## src/rtl/cic_pkg.sv

```systemverilog
// -----------------------------------------------------------------------------
// cic_pkg
//   Shared definitions for the CIC decimator / interpolator pair.
//   - clog2()       : ceiling log2 usable in constant expressions.
//   - cic_growth()  : net bit growth of an N-stage CIC with differential delay M
//                     and rate change 2^log2_r, after the 1/R rate division
//                     inherent to interpolation.
//   - cic_step_e    : classification of one enabled clock cycle.
//   - CIC_WIDTH_CHECK macro: elaboration-time guard that the accumulator
//                     width can hold the full growth of the input.
// -----------------------------------------------------------------------------
`ifndef CIC_PKG_SV
`define CIC_PKG_SV

// Elaboration-time guard; expands to a generate-if, so it may only be used
// at module-item level.
`define CIC_WIDTH_CHECK(prec, xw, growth) \
  if ((prec) < (xw) + (growth)) begin : g_width_check \
    $error("cic: PRECISION=%0d is narrower than X_WIDTH=%0d + GROWTH=%0d", \
           (prec), (xw), (growth)); \
  end

package cic_pkg;

  localparam int CIC_MAX_STAGES = 6;
  localparam int CIC_MAX_LOG2_R = 6;
  localparam int CIC_MAX_M      = 2;

  // What the datapath does in a given cycle.
  typedef enum logic [1:0] {
    STEP_NONE   = 2'd0,  // frozen: disabled, or starved at phase 0
    STEP_STUFF  = 2'd1,  // high-rate step with a stuffed zero
    STEP_ACCEPT = 2'd2   // high-rate step that also consumes a new sample
  } cic_step_e;

  function automatic int clog2(input int value);
    int result;
    int v;
    result = 0;
    v      = value - 1;
    while (v > 0) begin
      result++;
      v = v >> 1;
    end
    return result;
  endfunction

  // Net DC gain of the interpolator is (R*M)^N / R = 2^growth.
  function automatic int cic_growth(input int n, input int m, input int log2_r);
    return n * (log2_r + clog2(m)) - log2_r;
  endfunction

endpackage

`endif

```

## src/rtl/cic_integrator_stage.sv

```systemverilog
// -----------------------------------------------------------------------------
// cic_integrator_stage
//   One running-sum stage of a CIC integrator chain. The accumulator wraps
//   modulo 2^PRECISION; the CIC structure guarantees the final result is
//   correct despite intermediate wrap-around.
//
// Ports
//   clk   : clock, rising edge
//   rst   : asynchronous reset, active-high, clears the accumulator
//   step  : advance enable; accumulator is frozen when low
//   din   : value added on each step (previous stage output or comb output)
//   acc   : registered accumulator value
// -----------------------------------------------------------------------------
module cic_integrator_stage
  import cic_pkg::*;
#(
  parameter int PRECISION = 24
) (
  input  logic                 clk,
  input  logic                 rst,
  input  logic                 step,
  input  logic [PRECISION-1:0] din,
  output logic [PRECISION-1:0] acc
);

  always_ff @(posedge clk or posedge rst) begin
    if (rst) begin
      acc <= '0;
    end else if (step) begin
      acc <= acc + din;
    end
  end

endmodule

```

## src/rtl/cic_interpolator.sv

```systemverilog
// -----------------------------------------------------------------------------
// cic_interpolator
//   N-stage CIC interpolator, rate change R = 2^LOG2_R, differential delay M.
//   Comb chain runs at the input rate, its output is zero-stuffed into the
//   high-rate integrator chain, and the last integrator is shifted right by
//   the net growth to give unity DC gain. The result is MSB-aligned to the
//   output width (LSB truncation or zero padding, never saturation).
//
// Ports
//   clk      : clock, rising edge
//   rst      : asynchronous reset, active-high, clears all state
//   enabled  : advance permission; low freezes every register
//   x        : input sample, two's complement, X_WIDTH bits
//   x_valid  : x is presented this cycle
//   x_ready  : block accepts x this cycle (enabled and phase 0)
//   y        : output sample, two's complement, Y_WIDTH bits
//   y_valid  : one-cycle strobe, y was updated by the previous step
// -----------------------------------------------------------------------------
module cic_interpolator
  import cic_pkg::*;
#(
  parameter int N         = 3,
  parameter int M         = 1,
  parameter int LOG2_R    = 2,
  parameter int X_WIDTH   = 16,
  parameter int Y_WIDTH   = 12,
  parameter int PRECISION = 24
) (
  input  logic               clk,
  input  logic               rst,
  input  logic               enabled,
  input  logic [X_WIDTH-1:0] x,
  input  logic               x_valid,
  output logic               x_ready,
  output logic [Y_WIDTH-1:0] y,
  output logic               y_valid
);

  localparam int GROWTH   = cic_growth(N, M, LOG2_R);
  localparam int OUT_BITS = (X_WIDTH < Y_WIDTH) ? X_WIDTH : Y_WIDTH;

  // ---------------------------------------------------------------------------
  // Elaboration checks
  // ---------------------------------------------------------------------------
  `CIC_WIDTH_CHECK(PRECISION, X_WIDTH, GROWTH)

  if (N < 1 || N > CIC_MAX_STAGES) begin : g_bad_n
    $error("cic_interpolator: N=%0d outside 1..%0d", N, CIC_MAX_STAGES);
  end
  if (M < 1 || M > CIC_MAX_M) begin : g_bad_m
    $error("cic_interpolator: M=%0d outside 1..%0d", M, CIC_MAX_M);
  end
  if (LOG2_R < 1 || LOG2_R > CIC_MAX_LOG2_R) begin : g_bad_r
    $error("cic_interpolator: LOG2_R=%0d outside 1..%0d", LOG2_R, CIC_MAX_LOG2_R);
  end

  // ---------------------------------------------------------------------------
  // Phase counter and step classification
  // ---------------------------------------------------------------------------
  logic [LOG2_R-1:0] ph;
  cic_step_e         step_kind;
  logic              step;
  logic              accept;

  // NOTE: every variable assigned in a combinational block gets a default
  // first, so no path leaves it unassigned and no latch is inferred.
  always_comb begin
    step_kind = STEP_NONE;
    if (enabled) begin
      if (ph != '0) begin
        step_kind = STEP_STUFF;
      end else if (x_valid) begin
        step_kind = STEP_ACCEPT;
      end
    end
  end

  assign step    = (step_kind != STEP_NONE);
  assign accept  = (step_kind == STEP_ACCEPT);
  assign x_ready = enabled && (ph == '0);

  // NOTE: sequential state uses non-blocking assignments so every register
  // samples pre-edge values regardless of block ordering.
  // The counter is exactly LOG2_R bits wide, so R-1 -> 0 wraps naturally.
  always_ff @(posedge clk or posedge rst) begin
    if (rst) begin
      ph <= '0;
    end else if (step) begin
      ph <= ph + LOG2_R'(1);
    end
  end

  // ---------------------------------------------------------------------------
  // Comb chain (input rate). Combinational difference against an M-deep delay
  // line per stage; delay lines advance on acceptance steps only.
  // ---------------------------------------------------------------------------
  logic [PRECISION-1:0] x_ext;
  logic [PRECISION-1:0] comb_out;

  assign x_ext = PRECISION'($signed(x));

  for (genvar k = 0; k < N; k++) begin : g_comb
    logic [PRECISION-1:0] din;
    logic [PRECISION-1:0] diff;
    logic [PRECISION-1:0] dly [M];

    if (k == 0) begin : g_first
      assign din = x_ext;
    end else begin : g_rest
      assign din = g_comb[k-1].diff;
    end

    assign diff = din - dly[M-1];

    // NOTE: the delay-line array is reset along with the rest of the state;
    // it is only M words deep and an uncleared history would leak garbage
    // into the first outputs after reset.
    always_ff @(posedge clk or posedge rst) begin
      if (rst) begin
        for (int j = 0; j < M; j++) begin
          dly[j] <= '0;
        end
      end else if (accept) begin
        dly[0] <= din;
        for (int j = 1; j < M; j++) begin
          dly[j] <= dly[j-1];
        end
      end
    end
  end

  assign comb_out = g_comb[N-1].diff;

  // Registered comb output; zero-stuffed on high-rate steps between samples.
  logic [PRECISION-1:0] cout;

  always_ff @(posedge clk or posedge rst) begin
    if (rst) begin
      cout <= '0;
    end else if (accept) begin
      cout <= comb_out;
    end else if (step) begin
      cout <= '0;
    end
  end

  // ---------------------------------------------------------------------------
  // Integrator chain (output rate). Each stage adds the registered output of
  // the previous one, so a sample needs N steps to traverse the chain.
  // ---------------------------------------------------------------------------
  for (genvar k = 0; k < N; k++) begin : g_integ
    logic [PRECISION-1:0] din;
    logic [PRECISION-1:0] acc;

    if (k == 0) begin : g_first
      assign din = cout;
    end else begin : g_rest
      assign din = g_integ[k-1].acc;
    end

    cic_integrator_stage #(
      .PRECISION (PRECISION)
    ) u_stage (
      .clk  (clk),
      .rst  (rst),
      .step (step),
      .din  (din),
      .acc  (acc)
    );
  end

  // ---------------------------------------------------------------------------
  // Output: (iN >>> GROWTH)[X_WIDTH-1 -: OUT_BITS], taken directly from iN.
  // The width check guarantees GROWTH + X_WIDTH - 1 <= PRECISION - 1, so the
  // arithmetic shift never has to replicate the sign into the selected bits.
  // y follows the last integrator register, so it moves only in the cycle
  // after a step, i.e. exactly when y_valid is high.
  // ---------------------------------------------------------------------------
  logic [PRECISION-1:0] i_last;
  logic [OUT_BITS-1:0]  y_msb;
  logic                 unused_i_last;

  assign i_last        = g_integ[N-1].acc;
  assign y_msb         = i_last[GROWTH + X_WIDTH - 1 -: OUT_BITS];
  assign unused_i_last = ^i_last;

  always_comb begin
    y = '0;
    y[Y_WIDTH-1 -: OUT_BITS] = y_msb;
  end

  always_ff @(posedge clk or posedge rst) begin
    if (rst) begin
      y_valid <= 1'b0;
    end else begin
      y_valid <= step;
    end
  end

endmodule

```

## config.mk

```make
export PLATFORM = asap7
export DESIGN_NAME = cic_interpolator
export DESIGN_NICKNAME = d
export VERILOG_FILES = /design/src/rtl/cic_pkg.sv /design/src/rtl/cic_integrator_stage.sv /design/src/rtl/cic_interpolator.sv
export SDC_FILE = /design/constraint.sdc
export NUM_CORES = 1
export LEC_CHECK = 0
export ABC_AREA = 0
export ABC_CLOCK_PERIOD_IN_PS = 1180
export BUFFER_PORTS_ARGS = -buffer_cell BUFx2_ASAP7_75t_R
export CAP_MARGIN = 0
export CORE_MARGIN = 1
export CORE_UTILIZATION = 45
export CORNER = TC
export DETAILED_ROUTE_END_ITERATION = 8
export PLACE_DENSITY = 0.59
export SLEW_MARGIN = 30
export SYNTH_ARGS = -nofsm -noshare
export SYNTH_HDL_FRONTEND = slang
export SYNTH_SLANG_ARGS = --single-unit
```

## constraint.sdc

```tcl
# times in ps, capacitances in fF
create_clock -name clk -period 1180 [get_ports clk]
set_input_delay 118 -clock clk [delete_from_list [all_inputs] [get_ports clk]]
set_output_delay 118 -clock clk [all_outputs]
set_load 2 [all_outputs]
```

## asap7_excerpts/config.mk

```make
# Some lines of asap7/config.mk
# A value set with ?= is a default, which the design's own settings replace.
export DONT_USE_CELLS          = *x1p*_ASAP7* *xp*_ASAP7*
export DONT_USE_CELLS          += SDF* ICG*
export PLACE_DENSITY ?= 0.60
export MIN_ROUTING_LAYER       ?= M2
export MIN_CLK_ROUTING_LAYER   ?= M4
export MAX_ROUTING_LAYER       ?= M7
```

## asap7_excerpts/tech.lef

```lef
# Some lines of asap7/lef/asap7_tech_1x_201209.lef
LAYER M2
  TYPE ROUTING ;
  DIRECTION HORIZONTAL ;
  WIDTH 0.018 ;
  PITCH 0.045 0.036 ;
END M2
LAYER M3
  TYPE ROUTING ;
  DIRECTION VERTICAL ;
  PITCH 0.036 ;
  WIDTH 0.018 ;
END M3
LAYER M4
  TYPE ROUTING ;
  DIRECTION HORIZONTAL ;
  PITCH 0.048 ;
  WIDTH 0.024 ;
END M4
LAYER M5
  TYPE ROUTING ;
  DIRECTION VERTICAL ;
  PITCH 0.048 ;
  WIDTH 0.024 ;
END M5
LAYER M6
  TYPE ROUTING ;
  DIRECTION HORIZONTAL ;
  PITCH 0.064 ;
  WIDTH 0.032 ;
END M6
LAYER M7
  TYPE ROUTING ;
  DIRECTION VERTICAL ;
  PITCH 0.064 ;
  WIDTH 0.032 ;
  TYPE ROUTING ;
  DIRECTION VERTICAL ;
END M7
# Some lines of asap7/lef/asap7sc7p5t_28_R_1x_220121a.lef
SITE asap7sc7p5t
  CLASS CORE ;
  SIZE 0.054 BY 0.270 ;
END asap7sc7p5t
```

## asap7_excerpts/setRC.tcl

```tcl
# Some lines of asap7/setRC.tcl
# kohm/um and fF/um, for estimates until the routed wires are extracted.
set_layer_rc -layer M2 -resistance 4.62311E-02 -capacitance 1.84542E-01
set_layer_rc -layer M3 -resistance 3.63251E-02 -capacitance 1.53955E-01
set_layer_rc -layer M4 -resistance 2.03083E-02 -capacitance 1.89434E-01
set_layer_rc -layer M5 -resistance 1.93005E-02 -capacitance 1.71593E-01
set_layer_rc -layer M6 -resistance 1.18619E-02 -capacitance 1.76146E-01
set_layer_rc -layer M7 -resistance 1.25311E-02 -capacitance 1.47030E-01
set_wire_rc -signal -resistance 3.23151E-02 -capacitance 1.73323E-01
set_wire_rc -clock -resistance 5.13971E-02 -capacitance 1.44549E-01
```

## asap7_excerpts/cells.lib

```liberty
/* Parts of the Liberty data used for synthesis and timing (excerpt, values as in the source).
   Cells: for some kinds of gate, the type with the most total area after synthesis. It also covers
   part of the worst setup path after synthesis. Some of that path's arcs have their delay table, in
   full. Where several tables fit an arc's edges, the slowest sets its delay; tables that set no
   delay on this path are left out. Further tables are examples, with their first few index points
   only. Units and nominal conditions, the same in each file, are given once. Other cells,
   attributes and tables are omitted. */
/* asap7/lib/NLDM/asap7sc7p5t_AO_RVT_TT_nldm_211120.lib.gz */
library (asap7sc7p5t_AO_RVT_TT_nldm_211120) {
  delay_model : table_lookup;
  capacitive_load_unit (1,ff);
  leakage_power_unit : "1pW";
  time_unit : "1ps";
  voltage_unit : "1V";
  nom_temperature : 25;
  nom_voltage : 0.7;
  operating_conditions (PVT_0P7V_25C) {
    process : 1;
    temperature : 25;
    voltage : 0.7;
  }
  lu_table_template (delay_template_7x7_x1) {
    variable_1 : input_net_transition;
    variable_2 : total_output_net_capacitance;
  }
  cell (AO21x1_ASAP7_75t_R) {
    area : 0.08748;
    pin (Y) {
      direction : output;
      function : "(A1 * A2) + (B)";
      timing () {
        related_pin : "B";
        timing_sense : positive_unate;
        timing_type : combinational;
        when : "(!A1 * A2)";
        cell_fall (delay_template_7x7_x1) {
          index_1 ("5, 10, 20, 40, 80, 160, 320");
          index_2 ("0.72, 1.44, 2.88, 5.76, 11.52, 23.04, 46.08");
          values ( \
            "20.81, 23.8612, 29.1279, 38.7999, 57.5879, 94.9455, 169.559", \
            "22.0584, 25.1099, 30.3734, 40.0511, 58.8442, 96.2096, 170.819", \
            "24.6174, 27.6486, 32.9208, 42.6057, 61.4042, 98.7667, 173.379", \
            "28.9417, 32.0751, 37.433, 47.1668, 65.987, 103.329, 177.942", \
            "35.149, 38.4277, 43.9538, 53.8348, 72.8262, 110.203, 184.794", \
            "44.1108, 47.6239, 53.3742, 63.4855, 82.4563, 120.003, 194.66", \
            "57.3373, 61.3034, 67.5283, 77.9373, 96.9572, 134.506, 209.271" \
          );
        }
      }
    }
    pin (A1) {
      direction : input;
      capacitance : 0.556025;
      rise_capacitance : 0.556025;
      fall_capacitance : 0.547479;
    }
    pin (A2) {
      direction : input;
      capacitance : 0.57002;
      rise_capacitance : 0.57002;
      fall_capacitance : 0.56961;
    }
    pin (B) {
      direction : input;
      capacitance : 0.570737;
      rise_capacitance : 0.56451;
      fall_capacitance : 0.570737;
    }
  }
}
/* asap7/lib/NLDM/asap7sc7p5t_OA_RVT_TT_nldm_211120.lib.gz */
library (asap7sc7p5t_OA_RVT_TT_nldm_211120) {
  lu_table_template (delay_template_7x7_x1) {
    variable_1 : input_net_transition;
    variable_2 : total_output_net_capacitance;
  }
  cell (OA211x2_ASAP7_75t_R) {
    area : 0.11664;
    pin (Y) {
      direction : output;
      function : "(A1 * B * C) + (A2 * B * C)";
      timing () {
        related_pin : "A2";
        timing_sense : positive_unate;
        timing_type : combinational;
        cell_fall (delay_template_7x7_x1) {
          index_1 ("5, 10, 20, 40, 80, 160, 320");
          index_2 ("1.44, 2.88, 5.76, 11.52, 23.04, 46.08, 92.16");
          values ( \
            "31.5578, 35.5282, 41.8861, 52.5695, 72.0952, 109.872, 184.95", \
            "32.887, 36.8456, 43.1907, 53.945, 73.4635, 111.245, 186.321", \
            "35.7935, 39.7477, 46.1009, 56.8596, 76.3913, 114.163, 189.254", \
            "42.454, 46.3592, 52.7151, 63.1819, 82.8913, 120.75, 195.743", \
            "53.2941, 57.3994, 63.9327, 74.7721, 94.315, 132.015, 206.982", \
            "68.507, 72.948, 79.8174, 90.9587, 110.754, 148.618, 223.711", \
            "90.3945, 95.163, 102.684, 114.278, 134.36, 172.45, 247.637" \
          );
        }
      }
    }
    pin (A1) {
      direction : input;
      capacitance : 0.488092;
      rise_capacitance : 0.483123;
      fall_capacitance : 0.488092;
    }
    pin (A2) {
      direction : input;
      capacitance : 0.516908;
      rise_capacitance : 0.516651;
      fall_capacitance : 0.516908;
    }
    pin (B) {
      direction : input;
      capacitance : 0.393812;
      rise_capacitance : 0.393812;
      fall_capacitance : 0.387549;
    }
    pin (C) {
      direction : input;
      capacitance : 0.404454;
      rise_capacitance : 0.404454;
      fall_capacitance : 0.395856;
    }
  }
}
/* asap7/lib/NLDM/asap7sc7p5t_SEQ_RVT_TT_nldm_220123.lib */
library (asap7sc7p5t_SEQ_RVT_TT_nldm_220123) {
  power_lut_template (passive_power_template_7x1) {
    variable_1 : input_transition_time;
  }
  cell (DFFASRHQNx1_ASAP7_75t_R) {
    area : 0.37908;
    leakage_power () {
      value : 288.555;
    }
    pin (QN) {
      direction : output;
      function : "IQN";
    }
    pin (CLK) {
      direction : input;
      capacitance : 0.462899;
      rise_capacitance : 0.462899;
      fall_capacitance : 0.461096;
      internal_power () {
        when : "(!D * !RESETN * !SETN * !QN)";
        rise_power (passive_power_template_7x1) {
          index_1 ("5, 10, 20");
          values ( \
            "0.267014, 0.264108, 0.259228" \
          );
        }
      }
    }
    pin (D) {
      direction : input;
      capacitance : 0.561679;
      rise_capacitance : 0.561679;
      fall_capacitance : 0.558755;
    }
    pin (RESETN) {
      direction : input;
      capacitance : 0.73979;
      rise_capacitance : 0.73979;
      fall_capacitance : 0.737324;
    }
    pin (SETN) {
      direction : input;
      capacitance : 1.07945;
      rise_capacitance : 1.07724;
      fall_capacitance : 1.07945;
    }
    ff (IQN,IQNN) {
      clear : "!SETN";
      clocked_on : "CLK";
      next_state : "!D";
      preset : "!RESETN";
    }
  }
}
/* asap7/lib/NLDM/asap7sc7p5t_SIMPLE_RVT_TT_nldm_211120.lib.gz */
library (asap7sc7p5t_SIMPLE_RVT_TT_nldm_211120) {
  power_lut_template (power_template_7x7_x1) {
    variable_1 : input_transition_time;
    variable_2 : total_output_net_capacitance;
  }
  cell (AND2x2_ASAP7_75t_R) {
    area : 0.08748;
    leakage_power () {
      value : 149.786;
    }
    pin (Y) {
      direction : output;
      function : "(A * B)";
    }
    pin (A) {
      direction : input;
      capacitance : 0.483326;
      rise_capacitance : 0.483326;
      fall_capacitance : 0.470103;
    }
    pin (B) {
      direction : input;
      capacitance : 0.526322;
      rise_capacitance : 0.526025;
      fall_capacitance : 0.526322;
    }
  }
  cell (XNOR2x2_ASAP7_75t_R) {
    area : 0.16038;
    leakage_power () {
      value : 236.537;
    }
    pin (Y) {
      direction : output;
      function : "(A * B) + (!A * !B)";
      internal_power () {
        related_pin : "B";
        when : "!A";
        rise_power (power_template_7x7_x1) {
          index_1 ("5, 10");
          index_2 ("1.44, 2.88");
          values ( \
            "0.489691, 0.497529", \
            "0.485732, 0.493245" \
          );
        }
      }
    }
    pin (A) {
      direction : input;
      capacitance : 0.972655;
      rise_capacitance : 0.968393;
      fall_capacitance : 0.972655;
    }
    pin (B) {
      direction : input;
      capacitance : 0.940348;
      rise_capacitance : 0.940348;
      fall_capacitance : 0.83577;
    }
  }
}
```

Word-level counts from Yosys, hierarchy flattened
Index checks and enable logic that the tools add are counted.
{ "word_totals": {"n_memories": 0, "elab_cells": 27, "romBits": 0, "reg_bits": 163, "latchBits": 0, "ramBits": 0} }
{ "classes": {"reduce_logical": 5, "n_div": 0, "n_eq_ne": 1, "magnitude_cmp": 0, "shift": 0, "n_mul": 0, "n_mux": 5, "n_addsub": 7, "bitwise": 0} }
{ "op_table": {"columns": ["cell", "n"], "rows": [
  ["24-bit adder", 3],
  ["24-bit 2-to-1 mux", 2],
  ["24-bit subtractor", 2],
  ["16-bit by 16-bit subtractor with 17-bit output", 1],
  ["2-bit 2-to-1 mux", 3],
  ["2-bit nonzero test", 3],
  ["2-bit by 1-bit adder with 2-bit output (second input constant)", 1],
  ["2-bit equality test (second input constant)", 1],
  ["2-bit zero test", 1],
  ["1-bit logical AND", 1]
]} }

Logic depth before layout (Yosys ltp)
{ "logic_depth": {"depth_word": 6, "depth_mapped": 24, "depth_no_buf": 24} }

By module
Synthesis repeated with hierarchy kept, for this count alone.
{ "unflattened": {"cells_unflattened": 1674, "hier_area_um2": 221.806} }
{ "by_module_without_submodules": {"columns": ["module", "cells_each", "seq_area_each_um2", "area_each_um2", "instances"], "rows": [
  ["cic_integrator_stage", 366, 9.098, 45.781, 3],
  ["cic_interpolator", 576, 29.568, 84.462, 1]
]} }

Worst setup path after synthesis
No wires, ideal clock.
{ "synth_timing": {"path_kind": "input-to-reg", "startpoint": "in x[1]", "endpoint": "reg cout[17]", "path_slack_ps": 295.7, "stages": 24, "arrival_time_ps": 862.1, "path_cell_list": "INVx1 -> FAx1 -> XNOR2x2 -> XNOR2x2 -> FAx1 -> INVx1 -> FAx1 -> INVx1 -> AO31x2 -> OA33x2 -> AO31x2 -> OA211x2 -> OA211x2 -> OA211x2 -> AO21x2 -> MAJx2 -> OAI21x1 -> FAx1 -> AO21x1 -> AO21x1 -> OA22x2 -> OA211x2 -> AOI22x1 -> AO32x1"} }
{ "synth_via": {"elab_chain_cells": 4} }
{ "synth_lines": {"columns": ["element", "line", "source"], "rows": [
  ["start: declaration", "cic_interpolator.sv:32", "input logic [X_WIDTH-1:0] x,"],
  ["16-bit by 16-bit subtractor with 17-bit output", "cic_interpolator.sv:113", "assign diff = din - dly[M-1];"],
  ["via g_comb[0].diff[2]", "cic_interpolator.sv:104", "logic [PRECISION-1:0] diff;"],
  ["24-bit subtractor", "cic_interpolator.sv:113", null],
  ["via g_comb[1].diff[16]", "cic_interpolator.sv:104", null],
  ["24-bit subtractor", "cic_interpolator.sv:113", null],
  ["24-bit 2-to-1 mux", "cic_interpolator.sv:140", "end else if (accept) begin"],
  ["end signal: assignment", "cic_interpolator.sv:141", "cout <= comb_out;"],
  ["end: declaration", "cic_interpolator.sv:135", "logic [PRECISION-1:0] cout;"]
]} }
The timed path passes the listed nets, and every way through them passes these cells.
A chain may end at the register's enable or synchronous reset.

Final worst setup path
{ "layout_timing": {"startpoint": "reg g_comb[0].dly[0] (netlist bit)", "endpoint": "reg cout[17]"} }
{ "layout_via": {"elab_chain_cells": 4} }
{ "layout_lines": {"columns": ["element", "line", "source"], "rows": [
  ["start: declaration", "cic_interpolator.sv:105", "logic [PRECISION-1:0] dly [M];"],
  ["start signal: indexed assignment", "cic_interpolator.sv:126", "dly[j] <= dly[j-1];"],
  ["16-bit by 16-bit subtractor with 17-bit output", "cic_interpolator.sv:113", null],
  ["via g_comb[0].diff[1]", "cic_interpolator.sv:104", null],
  ["24-bit subtractor", "cic_interpolator.sv:113", null],
  ["via g_comb[1].diff[16]", "cic_interpolator.sv:104", null],
  ["24-bit subtractor", "cic_interpolator.sv:113", null],
  ["24-bit 2-to-1 mux", "cic_interpolator.sv:140", null]
]} }
The timed path passes the listed nets, and every way through them passes these cells.

The excerpt's cells in the synthesized netlist
{ "synth_cells_by_type": {"columns": ["cell_type", "n", "area_um2"], "rows": [
  ["DFFASRHQNx1", 134, 50.797],
  ["XNOR2x2", 112, 17.963],
  ["AND2x2", 103, 9.010],
  ["AO21x1", 77, 6.736],
  ["OA211x2", 32, 3.732],
  ["types not in the excerpt (40)", 728, 79.271],
  ["total", 1186, 167.510]
]} }

Cell delays on the worst setup path before layout
No wires, ideal clock.
{ "synth_launch": {"path_kind": "input-to-reg", "input_arrival_ps": 118.0} }
{ "synth_arcs": {"columns": ["cell_type", "arc", "edge_in_out", "in_slew_ps", "fanout", "load_fF", "cell_delay_ps", "out_arrival_ps"], "rows": [
  ["INVx1", "A->Y", "rise->fall", 0.0, 2, 2.78, 11.0, 129.0],
  ["FAx1", "A->CON", "fall->rise", 20.0, 2, 1.90, 33.3, 162.3],
  ["XNOR2x2", "B->Y", "rise->rise", 53.4, 1, 0.94, 34.4, 196.7],
  ["XNOR2x2", "B->Y", "rise->fall", 11.5, 2, 2.40, 38.4, 235.1],
  ["FAx1", "A->CON", "fall->rise", 15.2, 1, 0.62, 21.8, 256.9],
  ["INVx1", "A->Y", "rise->fall", 37.8, 2, 2.62, 22.7, 279.6],
  ["FAx1", "CI->CON", "fall->rise", 25.8, 3, 2.16, 36.6, 316.2],
  ["INVx1", "A->Y", "rise->fall", 59.7, 3, 2.22, 25.1, 341.3],
  ["AO31x2", "A1->Y", "fall->fall", 28.2, 1, 0.59, 21.7, 363.0],
  ["OA33x2", "B3->Y", "fall->fall", 6.7, 3, 2.12, 38.6, 401.5],
  ["AO31x2", "A3->Y", "fall->fall", 19.5, 2, 0.95, 23.1, 424.7],
  ["OA211x2", "B->Y", "fall->fall", 8.8, 2, 1.04, 35.3, 460.0],
  ["OA211x2", "A1->Y", "fall->fall", 14.2, 2, 1.10, 33.0, 492.9],
  ["OA211x2", "A2->Y", "fall->fall", 14.4, 1, 0.57, 31.8, 524.7],
  ["AO21x2", "A2->Y", "fall->fall", 12.6, 2, 2.65, 28.7, 553.4],
  ["MAJx2", "B->Y", "fall->fall", 15.4, 1, 0.95, 30.4, 583.8],
  ["OAI21x1", "A2->Y", "fall->rise", 11.6, 1, 1.49, 15.2, 598.9],
  ["FAx1", "CI->SN", "rise->fall", 20.9, 6, 3.69, 97.7, 696.6],
  ["AO21x1", "A1->Y", "fall->fall", 78.6, 2, 1.09, 38.8, 735.4],
  ["AO21x1", "B->Y", "fall->fall", 14.0, 1, 0.55, 22.4, 757.8],
  ["OA22x2", "B2->Y", "fall->fall", 9.7, 1, 0.39, 24.7, 782.5],
  ["OA211x2", "B->Y", "fall->fall", 10.0, 2, 2.03, 38.5, 821.0],
  ["AOI22x1", "A2->Y", "fall->rise", 17.6, 2, 0.88, 15.9, 836.9],
  ["AO32x1", "A2->Y", "rise->rise", 19.5, 1, 0.56, 25.2, 862.1]
]} }
{ "synth_capture": {"arrival_time_ps": 862.1, "required_time_ps": 1157.8, "path_slack_ps": 295.7} }

==> run summary <==
total gr overflow -> 0
fin area -> 180 um2
CTS sink cnt -> 134
clock root buffer -> BUFx4
cell mode on critical path -> FAx1
Crit Path Max Fanout -> 6
Total Routing Usage GR -> 0.0721
# fillers -> 1,939
CP arrival -> 958 ps
DRT Pass-1 Iters -> 4
max cap viols -> 0
sequential element share of the synthesized area -> 0.303
Slew headroom -> 0.407
M2 WL -> 1.07 mm
Post-Place Cell Area -> 174 um2
fin crit period -> 893 ps
core area -> 369 um2
via count -> 10,396
Crit Path Category -> register to register
vias in the first global route -> 9,553
CP peak stage delay -> 106 ps
first-pass GRT wire length -> 4.40 mm
DRT iter0 DRCs -> 264
highest clock rate -> 1120 MHz
Hold/Removal Path Class -> primary input to register
Port Buf Inserts -> 33
status -> finished, final reports clean
Longest Clk Path Bufs -> 2
Post-Place Cells -> 1,417
flop-to-flop setup slack -> 287 ps
setup bufs post-CTS -> 0
Register Area -> 50.8 um2
Slew Limit Fails -> 0
Post-DRT Antenna Nets -> 0
Final GP Congestion -> 0.528
top_reg_cell synth -> DFFASRHQNx1
synth warn -> 1
Syn Area/Cell -> 0.141 um2
final setup skew -> 5.54 ps
H-tree levels -> 4
CP cell instances -> NOR2x1 > FAx1 > INVx1 > FAx1 > FAx1 > INVx1 > FAx1 > INVx1 > AND4x1 > OA33x2 > AO31x2 > OA211x2 > OA211x2 > OA211x2 > AO21x2 > MAJx2 > OAI21x1 > FAx1 > AO21x1 > AO21x1 > OA22x2 > OA211x2 > AOI22x1 > AO32x1
Non-Filler Instances -> 1,449
post-synthesis cell count -> 1,186
clock slew at reported path FFs -> 15 ps
DR vias/cell -> 7.17
DIE WIDTH -> 21.3 um
post-synth cell types -> 45
pin count of the biggest net entering global routing -> 90
most frequent cells in the layout -> DFFASRHQNx1 (134), TIEHIx1 (134), XNOR2x2 (112)
Setup TNS Final -> 0 ps
TritonCTS Buffers -> 17
Fin Hold WS -> 58.7 ps
Skew-Pair Late Insertion Delay -> 86 ps
routed wl M3 -> 1.42 mm
post-CTS sizing -> 0
Chip Height -> 21.3 um
routed wl M4 -> 94 um
crit start category -> register
fin crit share -> 0.757
Routed WL -> 2.62 mm
I/O pin cnt -> 34
Final HPWL DP -> 1.84 mm
cts hold-fix bufs -> 0
Multi-input gate area -> 108 um2
Mapped Area -> 168 um2
Synth async-reset ratio -> 1.00
share of cells above drive strength 1 -> 0.461
# rows -> 71
slowest CP cell -> FAx1
actual slew at the worst max-slew pin -> 190 ps
Antenna Cells -> 0
CTS tree -> built
Nets -> 1,329
Seq cells post-synth -> 134
Initial Util -> 0.455
unrepaired setup endpoints after global routing -> false
Worst Path Required -> 1246 ps
die footprint -> 453 um2
endpoint type of the worst setup path -> register
# DRC -> 0
Avg WL per Cell -> 1.81 um
synthesis-to-finish area growth -> 7.22%
# setup viols final -> 0
final-report hold violation count -> 0
-- stage by stage --
stage / worst slack [ps] / util
floorplan: 296 / -
global placement: 226 / 0.473
detailed placement: 213 / 0.473
CTS: 282 / 0.486
global route: 244 / 0.487
finish: 287 / 0.487
-- sequential cells by signal (all words and copies together), names as in the netlist --
signal and cells:
cout 20, g_integ.u_stage.acc 60, ph 2, g_comb.dly 51
y_valid 1
-- final timing paths --
kind | depth (start not counted) | start | to
max | 24 | g_comb[0].dly[0] | cout[17]
max in group asynchronous | 3 | rst | g_integ[2].u_stage.acc[19]
min | 2 | x[14] | g_comb[0].dly[14]
max reg2reg | 24 | g_comb[0].dly[0] | cout[17]
min in group asynchronous | 2 | rst | g_comb[0].dly[0]
min reg2reg | 1 | cout[0] | cout[0]
-- area by class of cell --
| type | instances | share of cell area |
|---|---|---|
| sequential | 134 | 0.283 |
| tap | 142 | 0.0231 |
| multi-input combinational | 910 | 0.601 |
| inverter | 61 | 0.0152 |
| clock buffer | 25 | 0.0261 |
| tie | 134 | 0.0326 |
| timing repair buffer | 37 | 0.0170 |
| clock inverter | 6 | 0.00244 |
-- routing by layer --
| metal | vias to the layer above | GRT usage | part of all wire |
|---|---|---|---|
| M7 | - | 0 | 0 |
| M6 | 0 | 0 | 0 |
| M5 | 0 | 0.0160 | 0.013 |
| M4 | 28 | 0.0160 | 0.036 |
| M3 | 216 | 0.158 | 0.54 |
| M2 | 5974 | 0.159 | 0.41 |
| M1 | 4178 | - | - |
-- cells by family after synthesis --
logic type	Yosys count	share of synthesized area
AOI/OAI and AO/OA	311	0.222
DFF	134	0.303
buffers and inverters	141	0.0523
and+or+nand+nor	350	0.190
xor gates and xnor gates	177	0.170
adders and majority gates	72	0.0625
other	1	0.000261
-- cell usage after synthesis (14+ instances only) --
| cell | instances | area, um2 |
|---|---|---|
| AND2x2 | 103 | 9.01 |
| AND3x1 | 22 | 1.92 |
| AND4x1 | 17 | 1.74 |
| AO21x1 | 77 | 6.74 |
| AO221x1 | 17 | 2.48 |
| BUFx2 | 74 | 5.39 |
| DFFASRHQNx1 | 134 | 50.8 |
| FAx1 | 14 | 2.86 |
| INVx1 | 61 | 2.67 |
| MAJx2 | 58 | 7.61 |
| NAND2x1 | 65 | 5.69 |
| NOR2x1 | 31 | 2.71 |
| OA211x2 | 32 | 3.73 |
| OA21x2 | 73 | 7.45 |
| OA22x2 | 16 | 2.33 |
| OAI22x1 | 15 | 2.19 |
| OR2x2 | 52 | 4.55 |
| OR3x1 | 30 | 2.62 |
| OR4x1 | 17 | 1.74 |
| XNOR2x2 | 112 | 18.0 |
| XOR2x2 | 63 | 10.1 |
-- worst max-delay path: cells and delay by family, from the launching register on --
family / cells / cell delay, ps
adder cells (fa/ha/maj): 6 / 285
buffers and inverters: 3 / 74
AO/OA/AOI/OAI: 13 / 393
AND/OR/NAND/NOR: 2 / 43
flip-flops: 1 / 73
Power is left out: the tool's default activity adds up to more than one toggle a clock period on the data nets, which glitch-free logic cannot reach.
